<file path="config.mk">
export PLATFORM = ihp-sg13g2
export DESIGN_NAME = mood_regulator
export DESIGN_NICKNAME = d
export VERILOG_FILES = /design/src/rtl/mood_pkg.sv /design/src/rtl/stim_qualifier.sv /design/src/rtl/mood_regulator.sv
export SDC_FILE = /design/constraint.sdc
export NUM_CORES = 1
export LEC_CHECK = 0
export BUFFER_PORTS_ARGS = -buffer_cell sg13g2_buf_4
export CORE_AREA = 35 35 98 101
export CTS_BUF_LIST = sg13g2_buf_2
export CTS_CLUSTER_DIAMETER = 80
export CTS_CLUSTER_SIZE = 5
export DETAILED_ROUTE_END_ITERATION = 6
export DIE_AREA = 0 0 133 136
export SYNTH_ARGS = -nofsm -noshare
export SYNTH_HDL_FRONTEND = slang
export SYNTH_HIERARCHICAL = 1
export SYNTH_SLANG_ARGS = --single-unit
</file>
<file path="constraint.sdc">
create_clock -name clk -period 3 [get_ports clk]
set_clock_uncertainty 0.2 [all_clocks]
set_input_delay 0.6 -clock clk [delete_from_list [all_inputs] [get_ports clk]]
set_output_delay 0.6 -clock clk [all_outputs]
set_load 0.05 [all_outputs]
</file>
<file path="src/rtl/mood_pkg.sv">
// Shared encodings for the mood level regulator: FSM states, override direction
// and the counter command issued by the FSM to the stimulus qualifier.
package mood_pkg;

  typedef enum logic [1:0] {
    ST_IDLE     = 2'd0,
    ST_QUALIFY  = 2'd1,
    ST_OVERRIDE = 2'd2,
    ST_HOLD     = 2'd3
  } state_e;

  localparam logic DIR_INC = 1'b0;
  localparam logic DIR_DEC = 1'b1;

  typedef enum logic [1:0] {
    CNT_KEEP  = 2'd0,
    CNT_LOAD1 = 2'd1,
    CNT_INCR  = 2'd2
  } cnt_op_e;

endpackage

</file>
<file path="src/rtl/stim_qualifier.sv">
// Reduces the stimulus vector to a request/direction pair and owns the shared
// filter/hold counter, whose updates are commanded by the regulator FSM.
module stim_qualifier
  import mood_pkg::*;
#(
  parameter int unsigned          N_STIM       = 7,
  parameter logic [N_STIM-1:0]    INC_MASK     = 7'b0000010,
  parameter logic [N_STIM-1:0]    DEC_MASK     = 7'b0000000,
  parameter bit                   INC_PRIORITY = 1'b1,
  parameter int unsigned          FILTER_LEN   = 4,
  parameter int unsigned          HOLD_CYCLES  = 8,
  parameter int unsigned          CNT_W        = 4
) (
  input  logic              clk,
  input  logic              rst_n,
  input  logic [N_STIM-1:0] stimuli,
  input  cnt_op_e           cnt_op,
  output logic              req,
  output logic              req_dir,
  output logic              filter_done,
  output logic              hold_done
);

  localparam logic [CNT_W-1:0] CNT_MAX = '1;

  logic             req_inc;
  logic             req_dec;
  logic [CNT_W-1:0] cnt;

  assign req_inc = |(stimuli & INC_MASK);
  assign req_dec = |(stimuli & DEC_MASK);
  assign req     = req_inc | req_dec;

  // Conflicting masks resolve through the priority parameter.
  always_comb begin
    req_dir = DIR_INC;
    if (req_inc && req_dec) begin
      req_dir = INC_PRIORITY ? DIR_INC : DIR_DEC;
    end else if (req_dec) begin
      req_dir = DIR_DEC;
    end
  end

  // filter_done looks one edge ahead: the edge that would make cnt reach FILTER_LEN.
  assign filter_done = (32'(cnt) + 32'd1) >= FILTER_LEN;
  assign hold_done   = 32'(cnt) >= HOLD_CYCLES;

  always_ff @(posedge clk or negedge rst_n) begin
    if (!rst_n) begin
      cnt <= '0;
    end else begin
      unique case (cnt_op)
        CNT_LOAD1: cnt <= CNT_W'(1);
        CNT_INCR:  if (cnt != CNT_MAX) cnt <= cnt + CNT_W'(1);
        default:   cnt <= cnt;
      endcase
    end
  end

endmodule

</file>
<file path="src/rtl/mood_regulator.sv">
// Arbitrates between the state controller's inc/dec requests and filtered
// external stimuli that can force one mood level up or down.
module mood_regulator
  import mood_pkg::*;
#(
  parameter int unsigned          N_STIM       = 7,
  parameter logic [N_STIM-1:0]    INC_MASK     = 7'b0000010,
  parameter logic [N_STIM-1:0]    DEC_MASK     = 7'b0000000,
  parameter bit                   INC_PRIORITY = 1'b1,
  parameter int unsigned          FILTER_LEN   = 4,
  parameter int unsigned          HOLD_CYCLES  = 8,
  parameter int unsigned          CNT_W        = 4
) (
  input  logic              clk,
  input  logic              rst_n,
  input  logic              ena,
  input  logic              ctrl_inc,
  input  logic              ctrl_dec,
  input  logic [N_STIM-1:0] stimuli,
  output logic              level_inc,
  output logic              level_dec,
  output logic              override_active,
  output logic [1:0]        reg_state
);

  state_e  state;
  state_e  state_n;
  logic    dir;
  logic    dir_n;
  cnt_op_e cnt_op;
  logic    req;
  logic    req_dir;
  logic    filter_done;
  logic    hold_done;
  logic    forced_c;
  logic    inc_c;
  logic    dec_c;

  stim_qualifier #(
    .N_STIM       (N_STIM),
    .INC_MASK     (INC_MASK),
    .DEC_MASK     (DEC_MASK),
    .INC_PRIORITY (INC_PRIORITY),
    .FILTER_LEN   (FILTER_LEN),
    .HOLD_CYCLES  (HOLD_CYCLES),
    .CNT_W        (CNT_W)
  ) u_qual (
    .clk         (clk),
    .rst_n       (rst_n),
    .stimuli     (stimuli),
    .cnt_op      (cnt_op),
    .req         (req),
    .req_dir     (req_dir),
    .filter_done (filter_done),
    .hold_done   (hold_done)
  );

  always_ff @(posedge clk or negedge rst_n) begin
    if (!rst_n) begin
      state <= ST_IDLE;
      dir   <= DIR_INC;
    end else begin
      state <= state_n;
      dir   <= dir_n;
    end
  end

  // Next state, direction and counter command; ena low freezes everything.
  always_comb begin
    state_n = state;
    dir_n   = dir;
    cnt_op  = CNT_KEEP;
    if (ena) begin
      unique case (state)
        ST_IDLE: begin
          if (req) begin
            dir_n   = req_dir;
            cnt_op  = CNT_LOAD1;
            state_n = (FILTER_LEN == 1) ? ST_OVERRIDE : ST_QUALIFY;
          end
        end
        ST_QUALIFY: begin
          if (!req) begin
            state_n = ST_IDLE;
          end else if (req_dir != dir) begin
            dir_n  = req_dir;
            cnt_op = CNT_LOAD1;
          end else if (filter_done) begin
            state_n = ST_OVERRIDE;
          end else begin
            cnt_op = CNT_INCR;
          end
        end
        ST_OVERRIDE: begin
          if (req && (req_dir == dir)) begin
            state_n = ST_OVERRIDE;
          end else if (req) begin
            dir_n   = req_dir;
            cnt_op  = CNT_LOAD1;
            state_n = ST_QUALIFY;
          end else if (HOLD_CYCLES == 0) begin
            state_n = ST_IDLE;
          end else begin
            cnt_op  = CNT_LOAD1;
            state_n = ST_HOLD;
          end
        end
        ST_HOLD: begin
          if (req && (req_dir == dir)) begin
            state_n = ST_OVERRIDE;
          end else if (req) begin
            dir_n   = req_dir;
            cnt_op  = CNT_LOAD1;
            state_n = ST_QUALIFY;
          end else if (hold_done) begin
            state_n = ST_IDLE;
          end else begin
            cnt_op = CNT_INCR;
          end
        end
        default: state_n = ST_IDLE;
      endcase
    end
  end

  // Output values are derived from where the FSM is heading, so a forced
  // output appears on the same edge that enters OVERRIDE.
  always_comb begin
    forced_c = (state_n == ST_OVERRIDE) || (state_n == ST_HOLD);
    inc_c    = ctrl_inc & ~ctrl_dec;
    dec_c    = ctrl_dec & ~ctrl_inc;
    if (forced_c) begin
      inc_c = (dir_n == DIR_INC);
      dec_c = (dir_n == DIR_DEC);
    end
  end

  always_ff @(posedge clk or negedge rst_n) begin
    if (!rst_n) begin
      level_inc       <= 1'b0;
      level_dec       <= 1'b0;
      override_active <= 1'b0;
      reg_state       <= 2'd0;
    end else if (!ena) begin
      level_inc       <= 1'b0;
      level_dec       <= 1'b0;
      override_active <= 1'b0;
      reg_state       <= 2'd0;
    end else begin
      level_inc       <= inc_c;
      level_dec       <= dec_c;
      override_active <= forced_c;
      reg_state       <= 2'(state_n);
    end
  end

endmodule

</file>
* After elaboration in Yosys (flattened, before gate mapping)
Index checks and enable logic that the tools add are counted.
Word-level totals: memories kept 0, bits in read-only memories 0, bits in writable memories 0, logic and storage cells 66, input bits 12, bits in latches 0, output and inout bits 5, flip-flop bits (word level) 12
Operators by class: equal/unequal tests 9, add/sub/neg operators 2, bitwise operators 6, $mul 0, muxes and demuxes 33, shift operators 0, divide/modulo/power cells 0, order comparisons 2, reduce and logical (&&, ||, !) cells 7
Operator list (number):
- $mux W2 | 18
- $ge A32 B3 Y1 const B | 1
- $pmux W2 S4 | 2
- $eq A2 B2 Y1 const B | 5
- $mux W1 | 10
- $pmux W4 S2 | 1
- $add A4 B1 Y5 const B | 1
- $add A4 B1 Y4 const B | 1
- $eq A2 B1 Y1 const B | 2
- $ge A4 B4 Y1 const B | 1
- $mux W4 | 1
- $ne A4 B4 Y1 const B | 1
- $not A1 Y1 | 4
- $reduce_or A2 Y1 | 2
- $and A1 B1 Y1 | 2
- $logic_not A2 Y1 | 1
- $ne A2 B1 Y1 const B | 1
- $pmux W1 S2 | 1
- $reduce_and A2 Y1 | 1
- $reduce_bool A2 Y1 | 1
- $logic_and A1 B1 Y1 | 1
- $logic_or A1 B1 Y1 | 1

* Longest topological paths before layout
Gate-level depths: netlist (run 1).
depth in word-level cells 11, gate-level depth with buffers 8, gate-level depth less buffers 8

* Cells and area by module
The synthesis (run 1) kept the hierarchy.
Modules (own cells, without submodules):
- mood_regulator | seq. area each 342.9 sq um, area an instance 678.5 sq um, cells an instance 41, times used 1
- stim_qualifier | seq. area each 196.0 sq um, area an instance 424.5 sq um, cells an instance 30, times used 1

* Worst setup path after synthesis (run 1)
Ideal clock, no wire load.
path type input to register, from in stimuli[1], to reg u_qual.cnt[2], path buffers 1, stages on the path 7, data arrival time 1.402 ns, data required time 2.677 ns, library setup time 0.123 ns, setup slack 1.275 ns, cells stage by stage buf_1 nor2b_2 a22oi_1 nor3_1 nand2b_2 or2_1 a21oi_1
On the way: longest elaborated chain between the ends 7, elaborated cells between the ends (all ways) 14, those cells by class eq/ne: 3; mux: 8; reduce/logical: 3
RTL lines:
- start: declaration | RTL line mood_regulator.sv:19 | input logic [N_STIM-1:0] stimuli,
- $mux W2 / $logic_and A1 B1 Y1 (equally long branches) | RTL line mood_regulator.sv:111, mood_regulator.sv:95, mood_regulator.sv:109
- $mux W2 | RTL line mood_regulator.sv:109 | if (req && (req_dir == dir)) begin
- $pmux W2 S4 (*) | RTL line mood_regulator.sv:74 | unique case (state)
- $mux W2 (*) | RTL line mood_regulator.sv:73 | if (ena) begin
- via cnt_op[1] | RTL line mood_regulator.sv:30 | cnt_op_e cnt_op;
- $eq A2 B2 Y1 / $eq A2 B1 Y1 (equally long branches) | RTL line stim_qualifier.sv:52 | unique case (cnt_op)
- $ne A2 B1 Y1 (no line) / $reduce_bool A2 Y1 (equally long branches)
- $reduce_and A2 Y1 (no line)
- end signal: assignment | RTL line stim_qualifier.sv:54 | CNT_INCR: if (cnt != CNT_MAX) cnt <= cnt + CNT_W'(1);
- end signal: assignment | RTL line stim_qualifier.sv:55 | default: cnt <= cnt;
- end: declaration | RTL line stim_qualifier.sv:28 | logic [CNT_W-1:0] cnt;
The timed path passes the listed nets; every way through them passes the cells marked *. A chain may end at the register's enable or synchronous reset.

* Worst setup path in the final report (run 1)
Ends and elaborated chain as after synthesis.

==> impl_metrics.tcl, run 1 <==
set metrics [dict create \
    place_congestion 0.479 \
    seq_power_share 0.673 \
    fin_setup_tns_ps 0 \
    ys_warn_count 4 \
    finalSetupViolations 0 \
    clock-sinks 11 \
    io_pins 17 \
    cts_max_path_buffers 2 \
    dr.pass1.iters 4 \
    area_growth_pct 14.8 \
    place_ws_ps 1190 \
    max_freq_mhz 609 \
    cp_max_fo 7 \
    cts_setup_buffers 0 \
    fin_crit_ps 1640 \
    synth_cell_types 22 \
    slowest_delay_ps 300 \
    post_cts_resized 0 \
    switchingPower_mw 0.0753 \
    period_share 0.547 \
    grt_pass1_wl_mm 2.82 \
    clk_pin_slew_ps 70 \
    core_area_um2 3800 \
    start_util 0.290 \
    wl_mm 1.85 \
    drive_gt1_frac 0.193 \
    powerDensity_nw_per_um2 268 \
    antenna_found_initial 0 \
    internal-power_mw 0.264 \
    hp-start "u_qual/cnt[0]$_DFFE_PN0P_" \
    htreeDepth 1 \
    hold_path.class "flop to flop" \
    num_rows 16 \
    p_comb_frac 0.170 \
    antenna_cells 0 \
    syn-mean-instance-area_um2 15.5 \
    worst_slew_pin_slew_ps 362 \
    die_w_um 133 \
    synth_flop_cell "dfrbpq_1" \
    crit_path_end_kind "flop" \
    vias 490 \
    start_kind "input pin" \
    rsz0062_at_grt "false" \
    grt_pass1_vias 490 \
    setup_slack_ps 1360 \
    tap_cells 0 \
    reg2reg_from "u_qual/cnt[1]$_DFFE_PN0P_" \
    finalHoldViolCount 0 \
    regToRegSetupSlack_ps 1380 \
    cts_hold_buffers 0 \
    cts_root_buffer "buf_2" \
    crit_type "input pin to flop" \
    synth_cells 71 \
    drt-initial-drc-count 46 \
    dieHeight_um 136 \
    wl_per_cell_um 22.3 \
    overflow 0 \
    maxSlewHeadroom 0.856 \
    cts_tree "done" \
    drv_fanout 0 \
    worst-endpoint-arrival_ps 1490 \
    p_sw_frac 0.222 \
    crit_start "stimuli[1]" \
    grt_max_degree 9 \
    port-buffer-count 10 \
    cp_slowest_cell "nor3_1" \
    drc_errors 0 \
    use_metal2 0.0365 \
    pwr-share-clk 0.156 \
    synth_nets 83 \
    dpl.hpwl_mm 1.50 \
    fillCellCount 250 \
    slew_viol_final 0 \
    dieArea_um2 18100 \
    metal4_usage 0 \
    ant_nets 0 \
    fin_util 0.333 \
    fin_nets 96 \
    ys_ff_latch 11 \
    status "completed" \
    clock_latency_ps 170 \
    leakage_nw 164 \
    ys_seq_area_frac 0.489 \
    grt_use_total 0.0144 \
    metal3_usage 0.0227 \
    crit_chain "buf_4 -> nor2b_2 -> a22oi_1 -> nor3_1 -> nand2b_2 -> or2_1 -> a21oi_1" \
    busiest_layer "Metal2" \
    peakVddDrop_mv 1.00 \
    cp_data_required_time_ps 2850 \
    numCtsBuffers 3 \
    maxCapViolCount 0 \
    synth_area_um2 1100 \
    viasPerCell 5.90 \
]
[per-stage QoR]
step | total power [mW] | instances | area [um^2] | hold slack (ps)
final | 0.339 | 83 | 1270 | 151
after global routing | 0.351 | 83 | 1270 | 173
after CTS | 0.340 | 83 | 1270 | 150
after detailed placement | 0.290 | 79 | 1230 | 130
after global placement | 0.288 | 79 | 1230 | 126
after floorplan | 0.271 | 71 | 1100 | 105
[cells by family after synthesis]
group / share of synthesized area
AND/OR/NAND/NOR: 0.215
AO/OA/AOI/OAI: 0.141
flip-flops: 0.489
buffers and inverters: 0.0592
XOR/XNOR: 0.0395
multiplexers: 0.0493
other: 0.00658
[registers in the layout (all words and copies together) (netlist names)]
signal / cells
state: 2
override_active: 1
dir: 1
u_qual/cnt: 4
level_dec: 1
level_inc: 1
reg_state: 1
[path summary, 6_finish.rpt]
kind,endpoint,depth (start not counted)
setup / recovery,u_qual/cnt[2]$_DFFE_PN0P_,7
max in group asynchronous,level_dec$_DFF_PN0_,2
setup reg to reg,u_qual/cnt[2]$_DFFE_PN0P_,8
hold reg to reg,u_qual/cnt[0]$_DFFE_PN0P_,2
min in group asynchronous,u_qual/cnt[2]$_DFFE_PN0P_,1
hold / removal,u_qual/cnt[0]$_DFFE_PN0P_,2
[placed cells by master, fill, tap and decap left out]
cell,netlist,layout
dfrbpq_1,11,11
buf_4,0,10
inv_1,8,9
o21ai_1,6,6
nor3_1,6,6
nand2_1,5,5
a21oi_1,5,5
a22oi_1,4,4
nor2_1,4,4
mux2_1,3,3
nand3_1,3,3
buf_2,0,3
xnor2_1,2,2
and2_1,2,2
nor2b_2,1,1
xor2_1,1,1
a21o_1,1,1
or4_1,1,1
buf_1,3,1
nand2_2,1,1
nand2b_2,1,1
or2_1,1,1
nor4_1,1,1
tielo,1,1
[critical path, delay by kind of cell]
kind	cells	cell delay [ps]
AO/OA/AOI/OAI	2	140
buffers and inverters	1	70
AND/OR/NAND/NOR	4	680
[per-layer routing]
| layer | share of wire | wire [um] | vias up |
|---|---|---|---|
| Metal1 | - | - | 272 |
| Metal2 | 0.51 | 947 | 213 |
| Metal3 | 0.48 | 888 | 5 |
| Metal4 | 0.0081 | 15 | 0 |
| Metal5 | 0 | 0 | - |
[synth_stat cells (all sizes together), types with 2 or more instances]
master | number | area, um^2
nand2 | 6 | 47.2
nor3 | 6 | 54.4
a22oi | 4 | 43.4
o21ai | 6 | 54.4
nor2 | 4 | 29.0
and2 | 2 | 18.1
dfrbpq | 11 | 539
a21oi | 5 | 45.4
buf | 3 | 21.8
mux2 | 3 | 54.4
nand3 | 3 | 27.2
inv | 8 | 43.5
xnor2 | 2 | 29.0
[power groups by stage]
stage	Combinational, mW	Sequential, mW	Clock (mW)
global placement	0.0561	0.232	0
finish	0.0577	0.228	0.0530
global route	0.0635	0.230	0.0576
floorplan	0.0361	0.235	0
detailed placement	0.0577	0.233	0
CTS	0.0579	0.229	0.0531
[layout make-up]
cell class	instances	area [um^2]	area share
inverters	8	43.5	0.0344
clock buffers	3	27.2	0.0215
tie cells	1	7.26	0.00573
multi-input cells	48	492	0.388
repair buffers	11	152	0.120
clock inverters	1	5.44	0.00430
flip-flops and latches	11	539	0.426
No activity file was read; power rests on OpenSTA's default activity.
==> inputs of run 2 (changes only) <==
Settings changed: ABC_AREA set to 1.
Clock period 3 ns to 1.65 ns, I/O delays scaled along.
==> run 2 against run 1 <==
Utilization grew 3.0 points; non-clock buffer count did not move; sequential cell count unchanged; register-to-register slack worse by 1100 ps; power rose by 86%; sequential power rose by 82%; area after synthesis increased by 10%; synthesized cell count increased by 21%; global-route usage grew 0.23 points; first-iteration DRC count decreased by 65%; critical path type is now flop to flop; largest cell class is now multi-input combinational cells.
==> impl_metrics.tcl, run 2 <==
set metrics [dict create \
    crit_start "u_qual/cnt[3]$_DFFE_PN0P_" \
    grt_max_degree 9 \
    start_kind "flop" \
    dieHeight_um 136 \
    drive_gt1_frac 0.388 \
    area_growth_pct 13.4 \
    numCtsBuffers 3 \
    internal-power_mw 0.486 \
    clock-sinks 11 \
    place_congestion 0.480 \
    ys_seq_area_frac 0.443 \
    layout_common_cells "nand2_1 (14), nand2_2 (13), dfrbpq_1 (11)" \
    syn-mean-instance-area_um2 14.1 \
    htreeDepth 1 \
    route.metal4.wl_um 10 \
    yosys.area_share.simple 0.372 \
    viasPerCell 5.52 \
    dieArea_um2 18100 \
    tap_cells 0 \
    peakVddDrop_mv 2.48 \
    wl_metal2_mm 1.09 \
    wl_per_cell_um 20.8 \
    fin_nets 111 \
    period_share 0.859 \
    synth_area_um2 1220 \
    drc_errors 0 \
    worst_slew_pin_slew_ps 232 \
    dpl_cell_area_um2 1350 \
    synth_commonest_cells "nand2_1 (14), nand2_2 (13), dfrbpq_1 (11)" \
    wl_metal3_um 934 \
    synth_comb_area_leader "simple AND/OR/NAND/NOR gates" \
    hold_depth 2 \
    antenna_found_initial 0 \
    ant_nets 0 \
    dr.pass1.iters 4 \
    reg2reg_depth 11 \
    fin_area_um2 1380 \
    core_area_um2 3800 \
    synth_compound_area_frac 0.0820 \
    hold_path.class "flop to flop" \
    synth_cell_types 20 \
    ys_warn_count 4 \
    synth_flop_cell "dfrbpq_1" \
    synth.area.top_cells "dfrbpq_1 (44%), nand2_2 (12%), nand2_1 (8.4%)" \
    wl_mm 2.04 \
    cts_root_buffer "buf_2" \
    powerDensity_nw_per_um2 458 \
    vias 541 \
    seq_power_share 0.656 \
    grt_pass1_wl_mm 3.33 \
    pwr-share-clk 0.149 \
    p_comb_frac 0.194 \
    p_sw_frac 0.229 \
    synth_mux_area_frac 0 \
    highest_layer "Metal4" \
    synth.most_common_cell "nand2_1" \
    cp_data_required_time_ps 1500 \
    clk_pin_slew_ps 60 \
    cts_max_path_buffers 2 \
    fin_setup_tns_ps 0 \
    top_regs "u_qual/cnt (4), state (2)" \
    cts_hold_buffers 0 \
    io_pins 17 \
    leakage_nw 156 \
    rsz0062_at_grt "false" \
    clock_latency_ps 160 \
    maxCapViolCount 0 \
    maxSlewHeadroom 0.907 \
    fillCellCount 259 \
    cts_tree "done" \
    hp-start "u_qual/cnt[2]$_DFFE_PN0P_" \
    synth_cells 86 \
    antenna_cells 0 \
    largest_reg_flops 4 \
    finalSetupViolations 0 \
    ys_ff_latch 11 \
    drv_fanout 0 \
    synth_nets 98 \
    post_cts_resized 0 \
    grt_pass1_vias 570 \
    switchingPower_mw 0.145 \
    synth_top_area_frac 0.443 \
    max_freq_mhz 705 \
    num_rows 16 \
    largest_register "u_qual/cnt" \
    cts_setup_buffers 0 \
    synth_largest_area_cell "dfrbpq_1" \
    finalHoldViolCount 0 \
    status "completed" \
    dpl.hpwl_mm 1.71 \
    crit_path_end_kind "flop" \
    worst-endpoint-arrival_ps 1270 \
    die_w_um 133 \
    start_util 0.320 \
    synth_xor_area_frac 0 \
    grt_use_total 0.0167 \
    slew_viol_final 0 \
    drt-initial-drc-count 16 \
    crit_type "flop to flop" \
    overflow 0 \
    cp_max_fo 4 \
    fin_crit_ps 1420 \
    port-buffer-count 10 \
    mostFrequentLayoutCell "nand2_1" \
    reg2reg_from "u_qual/cnt[3]$_DFFE_PN0P_" \
]
run 2: cell count changes in the layout (fill, tap and decap cells not counted), moves of 3 or more:
cell / previous run / this run
nor3_1: 6 / 2
nor2_1: 4 / 0
mux2_1: 3 / 0
a21oi_1: 5 / 2
inv_4: 0 / 3
nand2_2: 1 / 13
nor2b_2: 1 / 4
nand2_1: 5 / 14
nand3_1: 3 / 8
run 2: critical path: stages (launching register included):
cell,delay [ps]
dfrbpq_1,210
inv_1,50
nand3_1,110
nor3_1,130
a22oi_1,80
nor3_1,120
inv_2,60
nor2_2,100
nand2_2,110
nand2_2,50
nand2_2,50
nand2_2,30
run 2: metrics by stage:
stage	worst slack (ps)	hold WS, ps	std cells	power (mW)	util
CTS	218	126	98	0.636	0.363
finish	232	129	98	0.631	0.363
floorplan	273	79.7	86	0.508	-
global placement	241	92.7	94	0.540	0.354
detailed placement	192	108	94	0.544	0.354
global route	55.3	129	98	0.660	0.363
run 2: cell type report:
class / instances / area [um^2] / area share
clock buffer: 3 / 27.2 / 0.0197
clock inverter: 1 / 5.44 / 0.00395
inverter: 14 / 96.2 / 0.0697
multi-input combinational: 57 / 552 / 0.400
sequential: 11 / 539 / 0.391
tie: 1 / 7.26 / 0.00526
timing repair buffer: 11 / 152 / 0.111
run 2: final timing paths:
check | to | slack (ps)
max | u_qual/cnt[0]$_DFFE_PN0P_ | 230
min | u_qual/cnt[2]$_DFFE_PN0P_ | 130
max reg2reg | u_qual/cnt[0]$_DFFE_PN0P_ | 230
min reg2reg | u_qual/cnt[2]$_DFFE_PN0P_ | 130
max in group asynchronous | u_qual/cnt[2]$_DFFE_PN0P_ | 810
min in group asynchronous | level_inc$_DFF_PN0_ | 150
run 2: power groups by stage:
stage,registers [mW],clock network (mW),logic [mW]
floorplan,0.430,0,0.0786
global placement,0.421,0,0.119
detailed placement,0.421,0,0.123
CTS,0.414,0.0978,0.124
global route,0.416,0.108,0.136
finish,0.414,0.0943,0.123
run 2: routing by layer:
layer / track usage / up-vias
Metal1: - / 302
Metal4: 0 / 0
Metal5: 0 / -
Metal2: 0.0368 / 233
Metal3: 0.0307 / 6
run 2: cells by family (layout without fill, tap and decap cells):
logic type | count (synthesis) | in the layout
AOI/OAI and AO/OA | 10 | 10
buffers and inverters | 17 | 29
DFF | 11 | 11
other | 1 | 1
and+or+nand+nor | 47 | 47
==> inputs of run 3 (changes only) <==
Settings changed: SYNTH_HIERARCHICAL 1 to unset.
==> run 3 against run 2 <==
Hold slack got worse by 11 ps; power increased by 49%; global-route usage is 0.17 points lower; synthesized cell count decreased by 16%; first-iteration DRC count up 69%; maximum frequency rose by 27%; register-to-register slack improved by 300 ps; die area unchanged; non-clock buffer count unchanged; clock power grew 0.6%; sequential share of layout area rose by 4.5 points; largest cell class is now registers; highest routed layer unchanged.
==> impl_metrics.tcl, run 3 <==
set metrics [dict create \
    cts_root_buffer "buf_2" \
    syn-mean-instance-area_um2 14.7 \
    fillCellCount 254 \
    port-buffer-count 10 \
    dieHeight_um 136 \
    p_comb_frac 0.342 \
    clk_pin_slew_ps 70 \
    antenna_cells 0 \
    largest_register "u_qual.cnt" \
    num_rows 16 \
    synth_compound_area_frac 0.0839 \
    slew_viol_final 0 \
    start_kind "flop" \
    cts_hold_buffers 0 \
    synth_largest_area_cell "dfrbpq_1" \
    fin_crit_ps 1120 \
    yosys.area_share.simple 0.296 \
    io_pins 17 \
    regArea_um2 539 \
    dieArea_um2 18100 \
    area_growth_pct 16.8 \
    seq_power_share 0.556 \
    worst-endpoint-arrival_ps 970 \
    maxSlewHeadroom 0.909 \
    largest_reg_flops 4 \
    synth.area.top_cells "dfrbpq_1 (51%), nand2_1 (11%), nand2_2 (5.1%)" \
    multi_input_area_um2 432 \
    grt_pass1_vias 490 \
    drv_fanout 0 \
    htreeDepth 1 \
    drt-initial-drc-count 27 \
    switchingPower_mw 0.299 \
    max_freq_mhz 892 \
    rr_endpoint "u_qual.cnt[1]$_DFFE_PN0P_" \
    dpl.hpwl_mm 1.44 \
    fin_setup_tns_ps 0 \
    grt_max_degree 9 \
    ys_warn_count 1 \
    internal-power_mw 0.639 \
    clock_latency_ps 170 \
    viasPerCell 5.22 \
    vias 449 \
    synth_comb_area_leader "simple AND/OR/NAND/NOR gates" \
    fin_util 0.325 \
    mostFrequentLayoutCell "nand2_1" \
    reg2reg_depth 8 \
    drive_gt1_frac 0.302 \
    status "completed" \
    crit_type "flop to flop" \
    ant_nets 0 \
    layout_common_cells "nand2_1 (16), dfrbpq_1 (11), inv_1 (10), buf_4 (10), nand2_2 (5)" \
    synth_commonest_cells "nand2_1 (16), dfrbpq_1 (11), inv_1 (9)" \
    top_regs "u_qual.cnt (4), state (2)" \
    cp_max_fo 6 \
    synth_cells 72 \
    place_ws_ps 376 \
    powerDensity_nw_per_um2 758 \
    overflow 0 \
    cts_max_path_buffers 2 \
    peakVddDrop_mv 2.89 \
    cts_setup_buffers 0 \
    dr.pass1.iters 4 \
    grt_use_total 0.0151 \
    crit_path_end_kind "flop" \
    die_w_um 133 \
    synth.most_common_cell "nand2_1" \
    pwr-share-clk 0.101 \
    finalSetupViolations 0 \
    p_sw_frac 0.319 \
    start_util 0.279 \
    numCtsBuffers 3 \
    wl_per_cell_um 20.5 \
    synth_top_area_frac 0.509 \
    rsz0062_at_grt "false" \
    setup_slack_ps 529 \
    cts_tree "done" \
    drc_errors 0 \
    core_area_um2 3800 \
    hold_path.class "flop to flop" \
    clock-sinks 11 \
    tap_cells 0 \
    synth_area_um2 1060 \
    hp-start "dir$_DFF_PN0_" \
    post_cts_resized 0 \
    leakage_nw 167 \
    period_share 0.679 \
    ys_seq_area_frac 0.509 \
    fin_nets 99 \
    reg2reg_from "u_qual.cnt[0]$_DFFE_PN0P_" \
    synth_xor_area_frac 0.0274 \
    synth_cell_types 21 \
    maxCapViolCount 0 \
    synth_nets 84 \
    synth_flop_cell "dfrbpq_1" \
    finalHoldViolCount 0 \
    synth_mux_area_frac 0 \
    hold_depth 2 \
    worst_slew_pin_slew_ps 227 \
    hold_end "dir$_DFF_PN0_" \
    grt_pass1_wl_mm 2.93 \
    regToRegSetupSlack_ps 530 \
    place_congestion 0.460 \
    antenna_found_initial 0 \
    ys_ff_latch 11 \
    cp_data_required_time_ps 1500 \
    wl_mm 1.76 \
]
[run 3: kinds of logic after synthesis]
logic type,after synthesis
compound gates,9
xor+xnor,2
buf+inv,14
flops,11
simple gates,36
[run 3: worst max-delay path by stage]
stage / start / depth (start not counted) / slack (ps) / to
2_1_floorplan: stimuli[1] / 7 / 550 / u_qual.cnt[2]$_DFFE_PN0P_
3_3_place_gp: stimuli[1] / 8 / 410 / u_qual.cnt[2]$_DFFE_PN0P_
3_5_place_dp: stimuli[1] / 11 / 380 / level_inc$_DFF_PN0_
4_1_cts: u_qual.cnt[0]$_DFFE_PN0P_ / 8 / 520 / u_qual.cnt[1]$_DFFE_PN0P_
5_1_grt: state[0]$_DFF_PN0_ / 9 / 460 / level_inc$_DFF_PN0_
6_report: u_qual.cnt[0]$_DFFE_PN0P_ / 8 / 530 / u_qual.cnt[1]$_DFFE_PN0P_
[run 3: worst max-delay path, cell delays in order, from the launching register on]
cell,delay (ps)
dfrbpq_1,240
a21oi_2,100
nand2b_2,70
inv_1,40
nor2_1,30
o21ai_1,100
nand2_2,120
nand2_1,50
nand2_1,40
[run 3: layout make-up]
type,count,area share
Clock buffer,3,0.0220
Clock inverter,1,0.00440
Inverter,13,0.0660
Multi-Input combinational cell,47,0.349
Sequential cell,11,0.435
Timing Repair Buffer,11,0.123
[run 3: through the flow]
stage	cell area (um^2)	power, mW	cells	hold WS, ps
2_1_floorplan	1060	0.755	72	79.4
3_3_place_gp	1200	0.845	82	100
3_5_place_dp	1200	0.852	82	104
4_1_cts	1240	0.948	86	126
5_1_grt	1240	0.990	86	130
6_report	1240	0.937	86	118
[run 3: power groups by stage]
stage                     logic [mW]  registers, mW  clock network (mW)
after floorplan                0.184          0.571                   0
after global placement         0.317          0.528                   0
after CTS                      0.325          0.522               0.100
final                          0.321          0.522              0.0949
after detailed placement       0.323          0.529                   0
after global routing           0.354          0.526               0.110
[run 3: metal layers]
| layer | part of all wire | GRT usage | wire length (um) | vias up |
|---|---|---|---|---|
| Metal5 | 0 | 0 | 0 | - |
| Metal1 | - | - | - | 256 |
| Metal3 | 0.38 | 0.0203 | 668 | 4 |
| Metal4 | 0.0074 | 0 | 13 | 0 |
| Metal2 | 0.61 | 0.0426 | 1080 | 189 |
